--- src/rtl/tensor_cmd_scheduler.sv ---
// -----------------------------------------------------------------------------
// tensor_cmd_scheduler
//
// Shares the single tensor_interface configuration port among NUM_REQ
// requesters. A round-robin arbiter picks one descriptor at a time and holds it
// on cfg_* until tensor_interface accepts it. The number of descriptors that
// have been accepted but not yet completed is capped at MAX_OUT. Completion
// pulses arrive in issue order, so a small FIFO of requester ids returns each
// pulse to the requester that issued the descriptor.
//
// Ports
//   clock          : clock, all logic on posedge
//   reset_n        : synchronous active-low reset
//   req_tdata      : descriptor of requester i at [i*DESC_W +: DESC_W]
//   req_tvalid     : per-requester descriptor valid
//   req_tready     : per-requester accept (one-hot or zero, combinational)
//   cfg_tdata      : descriptor to tensor_interface (held until accepted)
//   cfg_tvalid     : descriptor valid to tensor_interface
//   cfg_tready     : tensor_interface accept
//   cmp_valid      : one-cycle pulse per completed descriptor, in issue order
//   done_valid     : one-cycle completion pulse to requesters
//   done_id        : requester id belonging to done_valid
//   outstanding    : number of accepted, not yet completed descriptors
//   busy           : FSM not idle or outstanding != 0
//   err_underflow  : sticky; completion seen with nothing outstanding
// -----------------------------------------------------------------------------
module tensor_cmd_scheduler #(
  parameter int NUM_REQ = 4,
  parameter int DESC_W  = 107,
  parameter int MAX_OUT = 4,
  parameter int ID_W    = 2
) (
  input  logic                        clock,
  input  logic                        reset_n,
  input  logic [NUM_REQ*DESC_W-1:0]   req_tdata,
  input  logic [NUM_REQ-1:0]          req_tvalid,
  output logic [NUM_REQ-1:0]          req_tready,
  output logic [DESC_W-1:0]           cfg_tdata,
  output logic                        cfg_tvalid,
  input  logic                        cfg_tready,
  input  logic                        cmp_valid,
  output logic                        done_valid,
  output logic [ID_W-1:0]             done_id,
  output logic [$clog2(MAX_OUT):0]    outstanding,
  output logic                        busy,
  output logic                        err_underflow
);

  localparam int AW    = $clog2(MAX_OUT);
  localparam int CNT_W = AW + 1;

  typedef enum logic {
    IDLE  = 1'b0,
    ISSUE = 1'b1
  } state_t;

  state_t            state;
  logic [ID_W-1:0]   rr_ptr;
  logic [ID_W-1:0]   held_id;

  // Id FIFO: pointers carry one extra bit and wrap naturally.
  logic [ID_W-1:0]   id_fifo [MAX_OUT];
  logic [CNT_W-1:0]  wr_ptr;
  logic [CNT_W-1:0]  rd_ptr;

  logic              win_found;
  logic [ID_W-1:0]   win_id;
  logic [ID_W-1:0]   cand;
  logic              grant;
  logic              push;
  logic              pop;
  logic [DESC_W-1:0] win_desc;

  // Winner search: first valid requester upward from rr_ptr + 1, wrapping at
  // NUM_REQ. The last candidate examined is rr_ptr itself.
  always_comb begin
    win_found = 1'b0;
    win_id    = '0;
    cand      = '0;
    for (int k = 1; k <= NUM_REQ; k++) begin
      cand = ID_W'((int'(rr_ptr) + k) % NUM_REQ);
      if (!win_found && req_tvalid[cand]) begin
        win_found = 1'b1;
        win_id    = cand;
      end
    end
  end

  // Grants only happen in IDLE, where a pending descriptor cannot exist, so the
  // cap check reduces to outstanding < MAX_OUT.
  assign grant    = (state == IDLE) && win_found && (outstanding < CNT_W'(MAX_OUT));
  assign push     = (state == ISSUE) && cfg_tready;
  assign pop      = cmp_valid && (outstanding != '0);
  assign win_desc = req_tdata[win_id*DESC_W +: DESC_W];

  always_comb begin
    req_tready = '0;
    if (grant) req_tready[win_id] = 1'b1;
  end

  assign busy = (state != IDLE) || (outstanding != '0);

  // ---- issue stage: arbitration, descriptor hold, cfg handshake ----
  always_ff @(posedge clock) begin
    if (!reset_n) begin
      state      <= IDLE;
      rr_ptr     <= ID_W'(NUM_REQ - 1);
      held_id    <= '0;
      cfg_tdata  <= '0;
      cfg_tvalid <= 1'b0;
    end else begin
      case (state)
        IDLE: begin
          if (grant) begin
            cfg_tdata  <= win_desc;
            held_id    <= win_id;
            rr_ptr     <= win_id;
            cfg_tvalid <= 1'b1;
            state      <= ISSUE;
          end
        end
        ISSUE: begin
          if (cfg_tready) begin
            cfg_tvalid <= 1'b0;
            state      <= IDLE;
          end
        end
        default: state <= IDLE;
      endcase
    end
  end

  // Id storage carries no reset; emptiness is tracked by the pointers.
  always_ff @(posedge clock) begin
    if (push) id_fifo[wr_ptr[AW-1:0]] <= held_id;
  end

  // ---- completion stage: id FIFO pointers, count, done pulse ----
  always_ff @(posedge clock) begin
    if (!reset_n) begin
      wr_ptr        <= '0;
      rd_ptr        <= '0;
      outstanding   <= '0;
      done_valid    <= 1'b0;
      done_id       <= '0;
      err_underflow <= 1'b0;
    end else begin
      if (push) wr_ptr <= wr_ptr + 1'b1;
      if (pop) begin
        rd_ptr  <= rd_ptr + 1'b1;
        done_id <= id_fifo[rd_ptr[AW-1:0]];
      end
      done_valid  <= pop;
      outstanding <= outstanding + CNT_W'(push) - CNT_W'(pop);
      if (cmp_valid && (outstanding == '0)) err_underflow <= 1'b1;
    end
  end

endmodule

--- config.mk ---
export PLATFORM = ihp-sg13g2
export DESIGN_NAME = tensor_cmd_scheduler
export DESIGN_NICKNAME = d
export VERILOG_FILES = /design/src/rtl/tensor_cmd_scheduler.sv
export SDC_FILE = /design/constraint.sdc
export NUM_CORES = 1
export LEC_CHECK = 0
export BUFFER_PORTS_ARGS = -buffer_cell sg13g2_buf_4
export CAP_MARGIN = 15
export CORE_AREA = 18 18 209 212
export DETAILED_ROUTE_END_ITERATION = 16
export DIE_AREA = 0 0 227 230
export GPL_TIMING_DRIVEN = 0
export PLACE_DENSITY = 0.93
export SETUP_SLACK_MARGIN = 0.1
export SLEW_MARGIN = 10
export SYNTH_ARGS = -nofsm -noshare
export SYNTH_HDL_FRONTEND = slang
export SYNTH_SLANG_ARGS = --single-unit
--- constraint.sdc ---
create_clock -name clock -period 1.36 [get_ports clock]
set_input_delay 0.068 -clock clock [delete_from_list [all_inputs] [get_ports clock]]
set_output_delay 0.068 -clock clock [all_outputs]
set_load 0.05 [all_outputs]
==> out/metrics.csv, run 1 <==
stage,metric,value,unit
yosys,post-synth top area cell,dfrbpq_1,
yosys,post-synthesis sequential area ratio,37.7,%
floorplan,Die Span Y,230,µm
global_routing,largest net degree at the start of global routing,17,
yosys,synthesis warning total,1,
yosys,top-count cell post-synth,a21oi_1,
yosys,main flop type after synthesis,dfrbpq_1,
placed_design,GP Congestion,0.643,
placed_design,Placed Area,26900,µm²
cts,CTS sink count,132,
yosys,synthesized cell area,17200,µm²
placed_design,I/O Buffers,550,
yosys,"Avg Cell Area, Syn",15.3,µm²
cts,H-tree Lvls,5,
floorplan,Initial Util,46.7,%
floorplan,I/O pin cnt,556,
yosys,Synth area leaders,"dfrbpq_1 (38%), a21oi_1 (12%), o21ai_1 (12%)",
yosys,Yosys reg bits,132,
placed_design,placed insts,1921,
run_status,Exit stage,5_1_grt,
yosys,synth cell count leaders,"a21oi_1 (226), o21ai_1 (221), dfrbpq_1 (132)",
yosys,library cells used by synthesis,34,
placed_design,Post-DP HPWL,61.1,mm
yosys,Synth top area share,37.7,%
run_status,Err,"[ERROR DPL-0038] Utilization greater than 100%, impossible to legalize",
floorplan,row count,51,
floorplan,die width,227,µm
run_status,status,did not finish,
cts,Num CTS Buffers,49,
timing,kind of the worst endpoint,top-level output,
yosys,Syn Inst Count,1125,
cts,root buf cell,buf_8,
cts,CTS max path bufs,3,
timing,"Worst endpoint, post-GRT repair",req_tready[3],
## cell families after synthesis
group                  Yosys count  share of synthesized area [%]
AO/OA/AOI/OAI                  558                           33.0
XOR/XNOR                         6                          0.507
buffers and inverters          249                           16.3
flip-flops                     132                           37.7
multiplexers                    10                           1.29
other                            1                         0.0423
AND/OR/NAND/NOR                169                           11.2
## what timing repair did
action | 4_1_cts
resized for setup | 224
cloned | 0
setup buffers | 36
endpoints found under the hold margin | 110
endpoints found under the setup margin | 117
pin swaps | 85
hold buffers | 335
## metrics by stage
stage | worst slack (ns) | hold slack, ns | setup TNS [ns]
2_1_floorplan | 0.0725 | 0.188 | 0
3_3_place_gp | -0.0177 | 0.266 | -0.0428
3_5_place_dp | -0.811 | 0.300 | -62.28
4_1_cts | -0.302 | 0.0000262 | -18.78
==> inputs of run 2 (changes only) <==
--- a/config.mk
+++ b/config.mk
@@ -7,12 +7,11 @@
 export LEC_CHECK = 0
 export BUFFER_PORTS_ARGS = -buffer_cell sg13g2_buf_4
 export CAP_MARGIN = 15
-export CORE_AREA = 18 18 209 212
+export CORE_AREA = 18 18 227 230
 export DETAILED_ROUTE_END_ITERATION = 16
-export DIE_AREA = 0 0 227 230
+export DIE_AREA = 0 0 245 248
 export GPL_TIMING_DRIVEN = 0
-export PLACE_DENSITY = 0.93
-export SETUP_SLACK_MARGIN = 0.1
+export PLACE_DENSITY_LB_ADDON = 0.15
 export SLEW_MARGIN = 10
 export SYNTH_ARGS = -nofsm -noshare
 export SYNTH_HDL_FRONTEND = slang
==> run 2 against run 1 <==
  * The flow now finishes, with violations (max-fanout violations, negative setup slack)
  * Synthesized cell count unchanged
  * Synthesized area unchanged
==> out/metrics.csv, run 2 <==
stage,metric,value,unit,change
global_routing,antenna violations before repair,0,,
power,Final Power,0.0183,W,
routing,Via density,6.80,,
routing,vias post-DR,16500,,
yosys,Synth area leaders,"dfrbpq_1 (38%), a21oi_1 (12%), o21ai_1 (12%)",,unchanged
layout,most frequent cells in the layout,"buf_4 (600), dlygate4sd3_1 (388), o21ai_1 (221)",,
setup_path,startpoint types,flop,,
cts,Num CTS Buffers,49,,unchanged
floorplan,die width,245,µm,was 227 µm
cts,CTS tree,built,,
run_status,status,finished with violations,,was did not finish
timing,slew at the pin closest to its max-slew limit,0.287,ns,
yosys,post-synthesis sequential area ratio,37.7,%,unchanged
layout,"most common cell after layout, fill and taps aside",buf_4,,
cts,CTS max path bufs,3,,unchanged
cts,"Clk Latency, worst-skew pair",0.38,ns,
timing,count of final setup violators,111,,
setup_path,CP arrival,1.84,ns,
power,Sw Share,28.8,%,
layout,Storage cell area,6470,µm²,
global_routing,vias in the first global route,15200,,
floorplan,Tapcells,0,,
power,clock share of power,29.0,%,
worst_hold_path,min-delay src,req_tdata[270],,
yosys,library cells used by synthesis,34,,unchanged
cts,clock slew at reported path FFs,0.03,ns,
floorplan,Die Span Y,248,µm,was 230 µm
layout,Fill cells,1069,,
timing,unrepaired setup endpoints after global routing,yes,,
global_routing,largest net degree at the start of global routing,17,,
setup_path,Crit Path Category,flop to flop,,
timing,Tcrit/Tclk final,118,%,
worst_hold_path,Hold Path Class,primary input to flop,,
yosys,"Avg Cell Area, Syn",15.3,µm²,unchanged
cts,CTS sink count,132,,unchanged
placed_design,Post-DP HPWL,60.2,mm,was 61.1 mm
layout,Nets,2859,,
layout,P&R area growth vs syn,124,%,
timing,Slew headroom,88.6,%,
routing,DRT Wirelength,104,mm,
timing,Final Hold Viols,0,,
setup_path,launch point of the worst path,rr_ptr[1]$_SDFFE_PN1P_,,
global_routing,GR Util All Layers,20.2,%,
floorplan,CORE AREA,43300,µm²,
routing,Initial DRT Pass Iterations,5,,
run,max_cap viols,0,,
layout,Final Non-Filler Cells,2425,,
layout,ANT cells,0,,
power,switching power,0.00527,W,
setup_path,WP data required,1.59,ns,
floorplan,full die area,60800,µm²,
setup_path,RR Startpoint,rr_ptr[1]$_SDFFE_PN1P_,,
global_routing,first-pass GRT wire length,134,mm,
floorplan,Initial Util,39.6,%,was 46.7%
yosys,synth cell count leaders,"a21oi_1 (226), o21ai_1 (221), dfrbpq_1 (132)",,unchanged
timing,final setup margin,-0.249,ns,
power,Internal,0.0130,W,
power,maximum vdd drop,0.0140,V,
layout,area of the multi-input gates,8150,µm²,
routing,WL per Instance,42.8,µm,
timing,Fin Clk Skew,0.0127,ns,
cts,root buf cell,buf_8,,unchanged
layout,share of cells above drive strength 1,36.9,%,
yosys,Synth top area share,37.7,%,unchanged
routing,# DRC,0,,
layout,Largest Register,cfg_tdata,,
routing,Iteration-0 DRC Markers,2071,,
routing,post-route ant nets,0,,
placed_design,placed insts,1924,,was 1921
run_status,failing checks,"max-fanout violations, negative setup slack",,
placed_design,Placed Area,27000,µm²,was 26900 µm²
timing,pins over their fanout limit,1,,
timing,max-slew violation count,0,,
floorplan,row count,55,,was 51
yosys,post-synth top area cell,dfrbpq_1,,unchanged
yosys,synthesized cell area,17200,µm²,unchanged
yosys,main flop type after synthesis,dfrbpq_1,,unchanged
placed_design,GP Congestion,0.646,,was 0.643
power,P_leak,911,nW,
yosys,Yosys reg bits,132,,unchanged
yosys,top-count cell post-synth,a21oi_1,,unchanged
setup_path,endpoint class of the critical path,flop,,
floorplan,I/O pin cnt,556,,unchanged
power,Combinational Power Share,37.7,%,
placed_design,I/O Buffers,550,,unchanged
timing,Fmax,622,MHz,
power,sequential share of power,33.3,%,
global_routing,grt ovf,0,,
timing,Total Neg Setup Slack,-16.39,ns,
yosys,Syn Inst Count,1125,,unchanged
yosys,synthesis warning total,1,,unchanged
layout,max FFs per register,107,,
timing,Tmin final,1.61,ns,
cts,H-tree Lvls,5,,unchanged
setup_path,Crit Path Max Fanout,8,,
layout,post-layout instance area,38500,µm²,
power,pwr dens,474,nW/µm²,
-- run 2: final cells by class --
type	instances	area share [%]
inverters	115	1.64
multi-input cells	743	21.2
clock inverters	4	0.0565
tie cells	132	2.49
clock buffers	49	3.90
repair buffers	1125	47.4
plain buffers	125	6.59
flip-flops and latches	132	16.8
-- run 2: worst paths after layout --
check,endpoint,slack [ns],depth (start not counted)
hold reg to reg,id_fifo[0][0]$_DFFE_PP_,0.33,1
hold / removal,cfg_tdata[56]$_SDFFE_PN0P_,0.01,4
setup / recovery,cfg_tdata[79]$_SDFFE_PN0P_,-0.25,12
setup reg to reg,cfg_tdata[79]$_SDFFE_PN0P_,-0.25,12
-- run 2: what timing repair did --
item | CTS | global route
setup endpoints to repair | 117 | 112
hold endpoints to repair | 115 | 4
hold buffers | 382 | 6
setup buffers | 41 | 36
gates resized for setup | 225 | 192
pin swaps | 94 | 175
-- run 2: cell families (layout without fill, tap and decap cells) --
logic type	count (synthesis)	in the layout	share of synthesized area, %
compound gates	558	558	33.0
buf+inv	249	1418	16.3
simple gates	169	169	11.2
flops	132	132	37.7
mux	10	10	1.29
xor+xnor	6	6	0.507
other cells	1	132	0.0423
-- run 2: critical path, cell delays in order, from the launching register on --
cell and delay (ns):
dfrbpq_2 0.25, o21ai_1 0.11, nand2b_1 0.15, buf_8 0.12
buf_16 0.08, buf_16 0.07, buf_16 0.07, buf_16 0.10
buf_16 0.08, buf_16 0.07, and3_1 0.08, o21ai_1 0.12
a21oi_1 0.14
-- run 2: metal layers --
layer / track usage [%] / routed length (µm)
Metal2: 49.9 / 46800
Metal3: 28.3 / 40200
Metal4: 5.41 / 16200
Metal5: 0.140 / 563
-- run 2: power by group through the flow --
| stage | registers, W | clock network, W | logic (W) |
|---|---|---|---|
| final | 0.00608 | 0.00530 | 0.00689 |
| after CTS | 0.00603 | 0.00510 | 0.00578 |
| after floorplan | 0.00667 | 0 | 0.00175 |
| after global routing | 0.00609 | 0.00544 | 0.00710 |
| after global placement | 0.00604 | 0 | 0.00422 |
| after detailed placement | 0.00606 | 0 | 0.00445 |
-- run 2: metrics by stage --
stage	utilization, %	hold slack [ns]	setup WS [ns]
2_1_floorplan	-	0.188	0.0725
3_3_place_gp	60.3	0.263	0.0327
3_5_place_dp	62.2	0.269	-0.743
4_1_cts	84.6	0.000126	-0.251
5_1_grt	89.0	0.000202	-0.308
6_report	89.0	0.0103	-0.249
Power figures use the tool's default switching activity.
==> inputs of run 3 (changes only) <==
--- a/config.mk
+++ b/config.mk
@@ -8,6 +8,7 @@
 export BUFFER_PORTS_ARGS = -buffer_cell sg13g2_buf_4
 export CAP_MARGIN = 15
 export CORE_AREA = 18 18 227 230
+export CTS_BUF_LIST = sg13g2_buf_8
 export DETAILED_ROUTE_END_ITERATION = 16
 export DIE_AREA = 0 0 245 248
 export GPL_TIMING_DRIVEN = 0
==> run 3 against run 2 <==
  * The run still ends with max-fanout violations, negative setup slack unresolved
  * Global-route usage decreased by 4.5 points
  * Final cell count shrank 14%
  * Flip-flop and latch count stayed put
  * Via count fell by 23%
  * Largest power group is now registers
  * Highest routed layer unchanged
==> out/metrics.csv, run 3 (same netlist as run 2, synthesis figures left out) <==
stage,metric,value,unit,change
run_status,status,finished with violations,,unchanged
run_status,failing checks,"max-fanout violations, negative setup slack",,unchanged
cts,Num CTS Buffers,49,,unchanged
timing,max-slew violation count,0,,unchanged
floorplan,Initial Util,39.6,%,unchanged
floorplan,I/O pin cnt,556,,unchanged
timing,Fin Clk Skew,0.00593,ns,was 0.0127 ns
power,maximum vdd drop,0.0143,V,was 0.0140 V
layout,P&R area growth vs syn,88.6,%,was 124%
setup_path,worst path cell trace,buf_8 -> buf_8 -> buf_1 -> nand2b_1 -> a21oi_1 -> a21oi_1 -> buf_2 -> buf_16 -> buf_16 -> buf_16 -> buf_16 -> a221oi_1 -> a21oi_1,,was o21ai_1 -> nand2b_1 -> buf_8 -> buf_16 -> buf_16 -> buf_16 -> buf_16 -> buf_16 -> buf_16 -> and3_1 -> o21ai_1 -> a21oi_1
setup_path,WP data required,1.54,ns,was 1.59 ns
layout,max FFs per register,107,,unchanged
timing,slew at the pin closest to its max-slew limit,0.261,ns,was 0.287 ns
routing,post-route ant nets,0,,unchanged
worst_hold_path,Hold Path Class,primary input to flop,,unchanged
placed_design,dpl ws,-0.743,ns,unchanged
timing,Final Hold Viols,0,,unchanged
cts,"Clk Latency, worst-skew pair",0.31,ns,was 0.38 ns
routing,Via density,6.09,,was 6.80
timing,Fmax,626,MHz,was 622 MHz
layout,ANT cells,0,,unchanged
floorplan,Tapcells,0,,unchanged
timing,Tmin final,1.60,ns,was 1.61 ns
global_routing,vias in the first global route,12400,,was 15200
timing,count of final setup violators,87,,was 111
setup_path,endpoint class of the critical path,flop,,unchanged
setup_path,startpoint types,flop,,unchanged
placed_design,Placed Area,27000,µm²,unchanged
setup_path,Crit Path Max Fanout,8,,unchanged
run,max_cap viols,0,,unchanged
routing,DRT Wirelength,76.6,mm,was 104 mm
routing,WL per Instance,36.6,µm,was 42.8 µm
layout,Storage cell area,6470,µm²,unchanged
timing,Slew headroom,89.6,%,was 88.6%
timing,pins over their fanout limit,1,,unchanged
layout,Fill cells,1870,,was 1069
timing,final setup margin,-0.238,ns,was -0.249 ns
setup_path,Crit Path Category,flop to flop,,unchanged
layout,"most common cell after layout, fill and taps aside",buf_4,,unchanged
floorplan,Die Span Y,248,µm,unchanged
placed_design,Post-DP HPWL,60.2,mm,unchanged
setup_path,Crit-path slowest cell,dfrbpq_2,,unchanged
layout,share of cells above drive strength 1,40.9,%,was 36.9%
cts,CTS tree,built,,unchanged
power,Final Power,0.0159,W,was 0.0183 W
timing,Tcrit/Tclk final,118,%,about the same
global_routing,first-pass GRT wire length,104,mm,was 134 mm
cts,clock slew at reported path FFs,0.03,ns,about the same
global_routing,antenna violations before repair,0,,unchanged
setup_path,family with the most delay on the worst path,buffers and inverters,,unchanged
floorplan,die width,245,µm,unchanged
power,pwr dens,490,nW/µm²,was 474 nW/µm²
cts,H-tree Lvls,5,,unchanged
setup_path,Slowest Stage Delay on Critical Path,0.22,ns,was 0.25 ns
setup_path,CP most frequent cell,buf_16,,unchanged
layout,area of the multi-input gates,8000,µm²,was 8150 µm²
routing,Iteration-0 DRC Markers,946,,was 2071
cts,root buf cell,buf_8,,unchanged
setup_path,"Buf+Inv Stages, Crit Path",8,,was 7
floorplan,CORE AREA,43300,µm²,unchanged
timing,unrepaired setup endpoints after global routing,yes,,unchanged
power,P_leak,1080,nW,was 911 nW
setup_path,CP arrival,1.78,ns,was 1.84 ns
placed_design,I/O Buffers,550,,unchanged
global_routing,GR Util All Layers,15.7,%,was 20.2%
global_routing,largest net degree at the start of global routing,17,,unchanged
layout,most frequent cells in the layout,"buf_4 (589), o21ai_1 (221), a21oi_1 (209)",,"was buf_4 (600), dlygate4sd3_1 (388), o21ai_1 (221)"
floorplan,row count,55,,unchanged
global_routing,grt ovf,0,,unchanged
routing,vias post-DR,12800,,was 16500
cts,CTS sink count,132,,unchanged
layout,post-layout instance area,32400,µm²,was 38500 µm²
routing,# DRC,0,,unchanged
floorplan,full die area,60800,µm²,unchanged
layout,Largest Register,cfg_tdata,,unchanged
placed_design,GP Congestion,0.646,,unchanged
routing,Initial DRT Pass Iterations,5,,unchanged
layout,Nets,2528,,was 2859
cts,CTS max path bufs,3,,unchanged
-- run 3: changes by cell type in the layout (fill, tap and decap cells not counted), moves of 2 or more --
cell           delta
a21oi_1          +28
a21oi_2          -28
and2_1            +2
and2_2            -2
buf_1             +9
buf_16           -34
buf_2            -12
buf_4            -11
buf_8            +49
dlygate4sd3_1   -332
-- run 3: metal layers --
| metal | GRT usage [%] | part of all wire (%) | wire [µm] | up-vias |
|---|---|---|---|---|
| Metal5 | 0.0618 | 0.22 | 168 | - |
| Metal4 | 0.785 | 6.6 | 5020 | 10 |
| Metal2 | 37.6 | 48 | 36800 | 6052 |
| Metal3 | 25.6 | 45 | 34600 | 656 |
| Metal1 | - | - | - | 6035 |
-- run 3: worst reg2reg max path, stage delays in order, from the launching register on --
cell,delay (ns)
dfrbpq_2,0.22
buf_8,0.09
buf_8,0.07
buf_1,0.07
nand2b_1,0.09
a21oi_1,0.10
a21oi_1,0.08
buf_2,0.11
buf_16,0.10
buf_16,0.08
buf_16,0.07
buf_16,0.07
a221oi_1,0.22
a21oi_1,0.11
-- run 3: power by group --
part / internal [W] / total [W] / switching (W)
Combinational: 0.00300 / 0.00571 / 0.00271
Clock: 0.00264 / 0.00410 / 0.00146
Sequential: 0.00584 / 0.00604 / 0.000194
Total: 0.0115 / 0.0159 / 0.00436
-- run 3: final timing paths --
kind	startpoint	end	slack, ns	depth (start not counted)
min	req_tdata[244]	cfg_tdata[30]$_SDFFE_PN0P_	0.02	3
max	rr_ptr[0]$_SDFFE_PN1P_	cfg_tdata[77]$_SDFFE_PN0P_	-0.24	13
max reg2reg	rr_ptr[0]$_SDFFE_PN1P_	cfg_tdata[77]$_SDFFE_PN0P_	-0.24	13
min reg2reg	err_underflow$_SDFFE_PN0P_	err_underflow$_SDFFE_PN0P_	0.29	2
-- run 3: cell type report --
class | count | area share (%)
repair buffers | 795 | 39.3
multi-input cells | 743 | 24.7
plain buffers | 124 | 7.47
tie cells | 132 | 2.96
flip-flops and latches | 132 | 20.0
inverters | 115 | 1.97
clock buffers | 49 | 3.57
clock inverters | 4 | 0.0673
-- run 3: per-stage QoR --
step                hold slack (ns)  TNS (ns)  std cells  util [%]
floorplan                     0.188         0       1256         -
global placement              0.263         0       1806      60.3
detailed placement            0.269    -69.67       1924      62.2
CTS                        0.000130     -5.12       2046      71.8
global route               0.000993    -13.96       2094      74.7
finish                       0.0165     -7.75       2094      74.7
-- run 3: timing repair --
item | CTS | global route
setup endpoints to repair | 117 | 110
pin swaps | 144 | 106
hold buffers | 33 | 23
setup buffers | 43 | 34
resized for setup | 265 | 102
hold endpoints to repair | 23 | 16
==> inputs of run 4 (changes only) <==
--- a/config.mk
+++ b/config.mk
@@ -12,7 +12,7 @@
 export DETAILED_ROUTE_END_ITERATION = 16
 export DIE_AREA = 0 0 245 248
 export GPL_TIMING_DRIVEN = 0
-export PLACE_DENSITY_LB_ADDON = 0.15
+export PLACE_DENSITY = 0.7
 export SLEW_MARGIN = 10
 export SYNTH_ARGS = -nofsm -noshare
 export SYNTH_HDL_FRONTEND = slang
==> run 4 against run 3 <==
  * The run still ends with max-fanout violations, negative setup slack unresolved
  * Worst hold slack lost 0.0036 ns
  * Power shrank 1.8%
  * Flip-flop and latch count is the same
  * Cell area shrank 3.5%
  * Non-clock buffer count shrank 34
  * First-iteration DRC count grew 13%
  * Critical endpoint is now cfg_tdata[30]$_SDFFE_PN0P_
  * Largest cell class unchanged
  * Largest power group unchanged
  * Highest routed layer unchanged
==> out/metrics.csv, run 4 (same netlist as run 2, synthesis figures left out) <==
stage,metric,value,unit,change
routing,Initial DRT Pass Iterations,5,,unchanged
run_status,status,finished with violations,,unchanged
setup_path,RR Startpoint,rr_ptr[1]$_SDFFE_PN1P_,,was rr_ptr[0]$_SDFFE_PN1P_
floorplan,Tapcells,0,,unchanged
setup_path,startpoint types,flop,,unchanged
placed_design,Placed Area,27000,µm²,about the same
layout,share of cells above drive strength 1,40.8,%,was 40.9%
placed_design,GP Congestion,0.654,,was 0.646
worst_hold_path,Min-Delay Path Depth,3,,unchanged
setup_path,WP data required,1.52,ns,was 1.54 ns
power,switching power,0.00430,W,was 0.00436 W
floorplan,row count,55,,unchanged
global_routing,GR Util All Layers,16.1,%,was 15.7%
floorplan,I/O pin cnt,556,,unchanged
routing,# DRC,0,,unchanged
timing,Tcrit/Tclk final,108,%,was 118%
layout,P&R area growth vs syn,82.0,%,was 88.6%
power,P_leak,1110,nW,was 1080 nW
timing,pins over their fanout limit,1,,unchanged
cts,CTS sink count,132,,unchanged
timing,unrepaired setup endpoints after global routing,yes,,unchanged
cts,root buf cell,buf_8,,unchanged
run_status,failing checks,"max-fanout violations, negative setup slack",,unchanged
timing,max-slew violation count,0,,unchanged
global_routing,first-pass GRT wire length,106,mm,was 104 mm
routing,wl on Metal2,37.0,mm,was 36.8 mm
routing,DRT Wirelength,77.0,mm,was 76.6 mm
cts,clock slew at reported path FFs,0.03,ns,about the same
setup_path,CP arrival,1.63,ns,was 1.78 ns
worst_hold_path,Hold Path End,cfg_tdata[39]$_SDFFE_PN0P_,,was cfg_tdata[30]$_SDFFE_PN0P_
floorplan,die width,245,µm,unchanged
layout,most frequent cells in the layout,"buf_4 (589), o21ai_1 (221), a21oi_1 (220)",,"was buf_4 (589), o21ai_1 (221), a21oi_1 (209)"
layout,Fill cells,1984,,was 1870
timing,Final Hold Viols,0,,unchanged
power,Sw Share,27.6,%,was 27.5%
setup_path,FF-to-FF path depth,10,,was 13
cts,"Clk Latency, worst-skew pair",0.31,ns,about the same
global_routing,antenna violations before repair,0,,unchanged
worst_hold_path,Hold Path Class,primary input to flop,,unchanged
power,Final Power,0.0156,W,was 0.0159 W
layout,ANT cells,0,,unchanged
cts,H-tree Lvls,5,,unchanged
placed_design,Post-DP HPWL,62.3,mm,was 60.2 mm
setup_path,endpoint class of the critical path,flop,,unchanged
power,maximum vdd drop,0.0140,V,was 0.0143 V
timing,Fmax,680,MHz,was 626 MHz
floorplan,Initial Util,39.6,%,unchanged
power,Internal,0.0113,W,was 0.0115 W
setup_path,Crit Path Max Fanout,8,,unchanged
routing,WL per Instance,37.4,µm,was 36.6 µm
timing,Slew headroom,86.8,%,was 89.6%
timing,final setup margin,-0.111,ns,was -0.238 ns
layout,post-layout instance area,31200,µm²,was 32400 µm²
placed_design,I/O Buffers,550,,unchanged
global_routing,vias in the first global route,12700,,was 12400
cts,CTS max path bufs,3,,unchanged
placed_design,placed insts,1926,,was 1924
setup_path,Reg2Reg Setup Slack,-0.11,ns,was -0.24 ns
routing,total length of routed Metal4 wires,4.48,mm,was 5.02 mm
power,Combinational Power Share,34.9,%,was 36.0%
power,clock share of power,26.3,%,was 25.9%
layout,Nets,2494,,was 2528
global_routing,grt ovf,0,,unchanged
routing,Via density,6.10,,was 6.09
routing,WL Metal3,35.3,mm,was 34.6 mm
worst_hold_path,min-delay src,req_tdata[360],,was req_tdata[244]
timing,Fin Clk Skew,0.0120,ns,was 0.00593 ns
power,pwr dens,498,nW/µm²,was 490 nW/µm²
setup_path,Worst R2R End,cfg_tdata[30]$_SDFFE_PN0P_,,was cfg_tdata[77]$_SDFFE_PN0P_
timing,slew at the pin closest to its max-slew limit,0.330,ns,was 0.261 ns
cts,Num CTS Buffers,49,,unchanged
run,max_cap viols,0,,unchanged
setup_path,Crit Path Category,flop to flop,,unchanged
power,sequential share of power,38.8,%,was 38.1%
timing,count of final setup violators,58,,was 87
floorplan,Die Span Y,248,µm,unchanged
layout,max FFs per register,107,,unchanged
timing,Tmin final,1.47,ns,was 1.60 ns
timing,Total Neg Setup Slack,-2.06,ns,was -7.75 ns
layout,Final Non-Filler Cells,2060,,was 2094
routing,vias post-DR,12600,,was 12800
routing,Iteration-0 DRC Markers,1068,,was 946
layout,Util after Layout,72.1,%,was 74.7%
floorplan,full die area,60800,µm²,unchanged
global_routing,largest net degree at the start of global routing,17,,unchanged
floorplan,CORE AREA,43300,µm²,unchanged
cts,CTS tree,built,,unchanged
layout,"most common cell after layout, fill and taps aside",buf_4,,unchanged
routing,post-route ant nets,0,,unchanged
layout,Largest Register,cfg_tdata,,unchanged
## run 4: how the worst max path moves through the flow
stage	start	endpoint	cells past startpoint	slack, ns
6_report	rr_ptr[1]$_SDFFE_PN1P_	cfg_tdata[30]$_SDFFE_PN0P_	10	-0.11
5_1_grt	rr_ptr[1]$_SDFFE_PN1P_	req_tready[0]	9	-0.18
2_1_floorplan	outstanding[2]$_SDFF_PN0_	req_tready[2]	6	0.07
3_3_place_gp	rr_ptr[0]$_SDFFE_PN1P_	cfg_tdata[30]$_SDFFE_PN0P_	8	-0.04
3_5_place_dp	rr_ptr[1]$_SDFFE_PN1P_	cfg_tdata[52]$_SDFFE_PN0P_	11	-0.76
4_1_cts	rr_ptr[0]$_SDFFE_PN1P_	req_tready[3]	12	-0.18
## run 4: layer usage
layer	vias up	part of all wire [%]	global-route usage (%)
Metal3	578	46	26.7
Metal4	8	5.8	0.763
Metal1	5960	-	-
Metal5	-	0.23	0
Metal2	6025	48	38.1
## run 4: stage by stage
step	hold WS (ns)	setup WS, ns
finish	0.0130	-0.111
global route	-0.000687	-0.178
CTS	0.000142	-0.179
detailed placement	0.270	-0.763
global placement	0.266	-0.0440
floorplan	0.188	0.0725
## run 4: repair_timing
| item | in CTS | in global routing |
|---|---|---|
| endpoints found under the hold margin | 20 | 3 |
| setup buffers | 43 | 29 |
| gates resized for setup | 230 | 110 |
| hold buffers | 28 | 4 |
| endpoints found under the setup margin | 117 | 110 |
| gates cloned | 0 | 0 |
| pin swaps | 112 | 88 |
## run 4: power by group through the flow
stage / sequential (W) / combinational (W) / clock [W]
2_1_floorplan: 0.00667 / 0.00175 / 0
3_3_place_gp: 0.00605 / 0.00422 / 0
3_5_place_dp: 0.00606 / 0.00446 / 0
4_1_cts: 0.00603 / 0.00512 / 0.00409
5_1_grt: 0.00607 / 0.00569 / 0.00431
6_report: 0.00604 / 0.00543 / 0.00409
## run 4: worst max-delay path: stages, from the launching register on
cell and delay (ns):
dfrbpq_2 0.19, buf_8 0.08, buf_1 0.08, a21oi_1 0.06
or2_1 0.11, and3_1 0.09, buf_8 0.09, buf_8 0.08
buf_8 0.08, a221oi_1 0.30, a21oi_1 0.16
## run 4: final cells by class
type	instances	area, µm²	area share (%)
clock buffers	49	1160	3.70
repair buffers	763	11800	37.6
multi-input cells	743	7940	25.4
flip-flops and latches	132	6470	20.7
clock inverters	4	21.8	0.0697
tie cells	132	958	3.07
inverters	115	631	2.02
plain buffers	122	2300	7.36
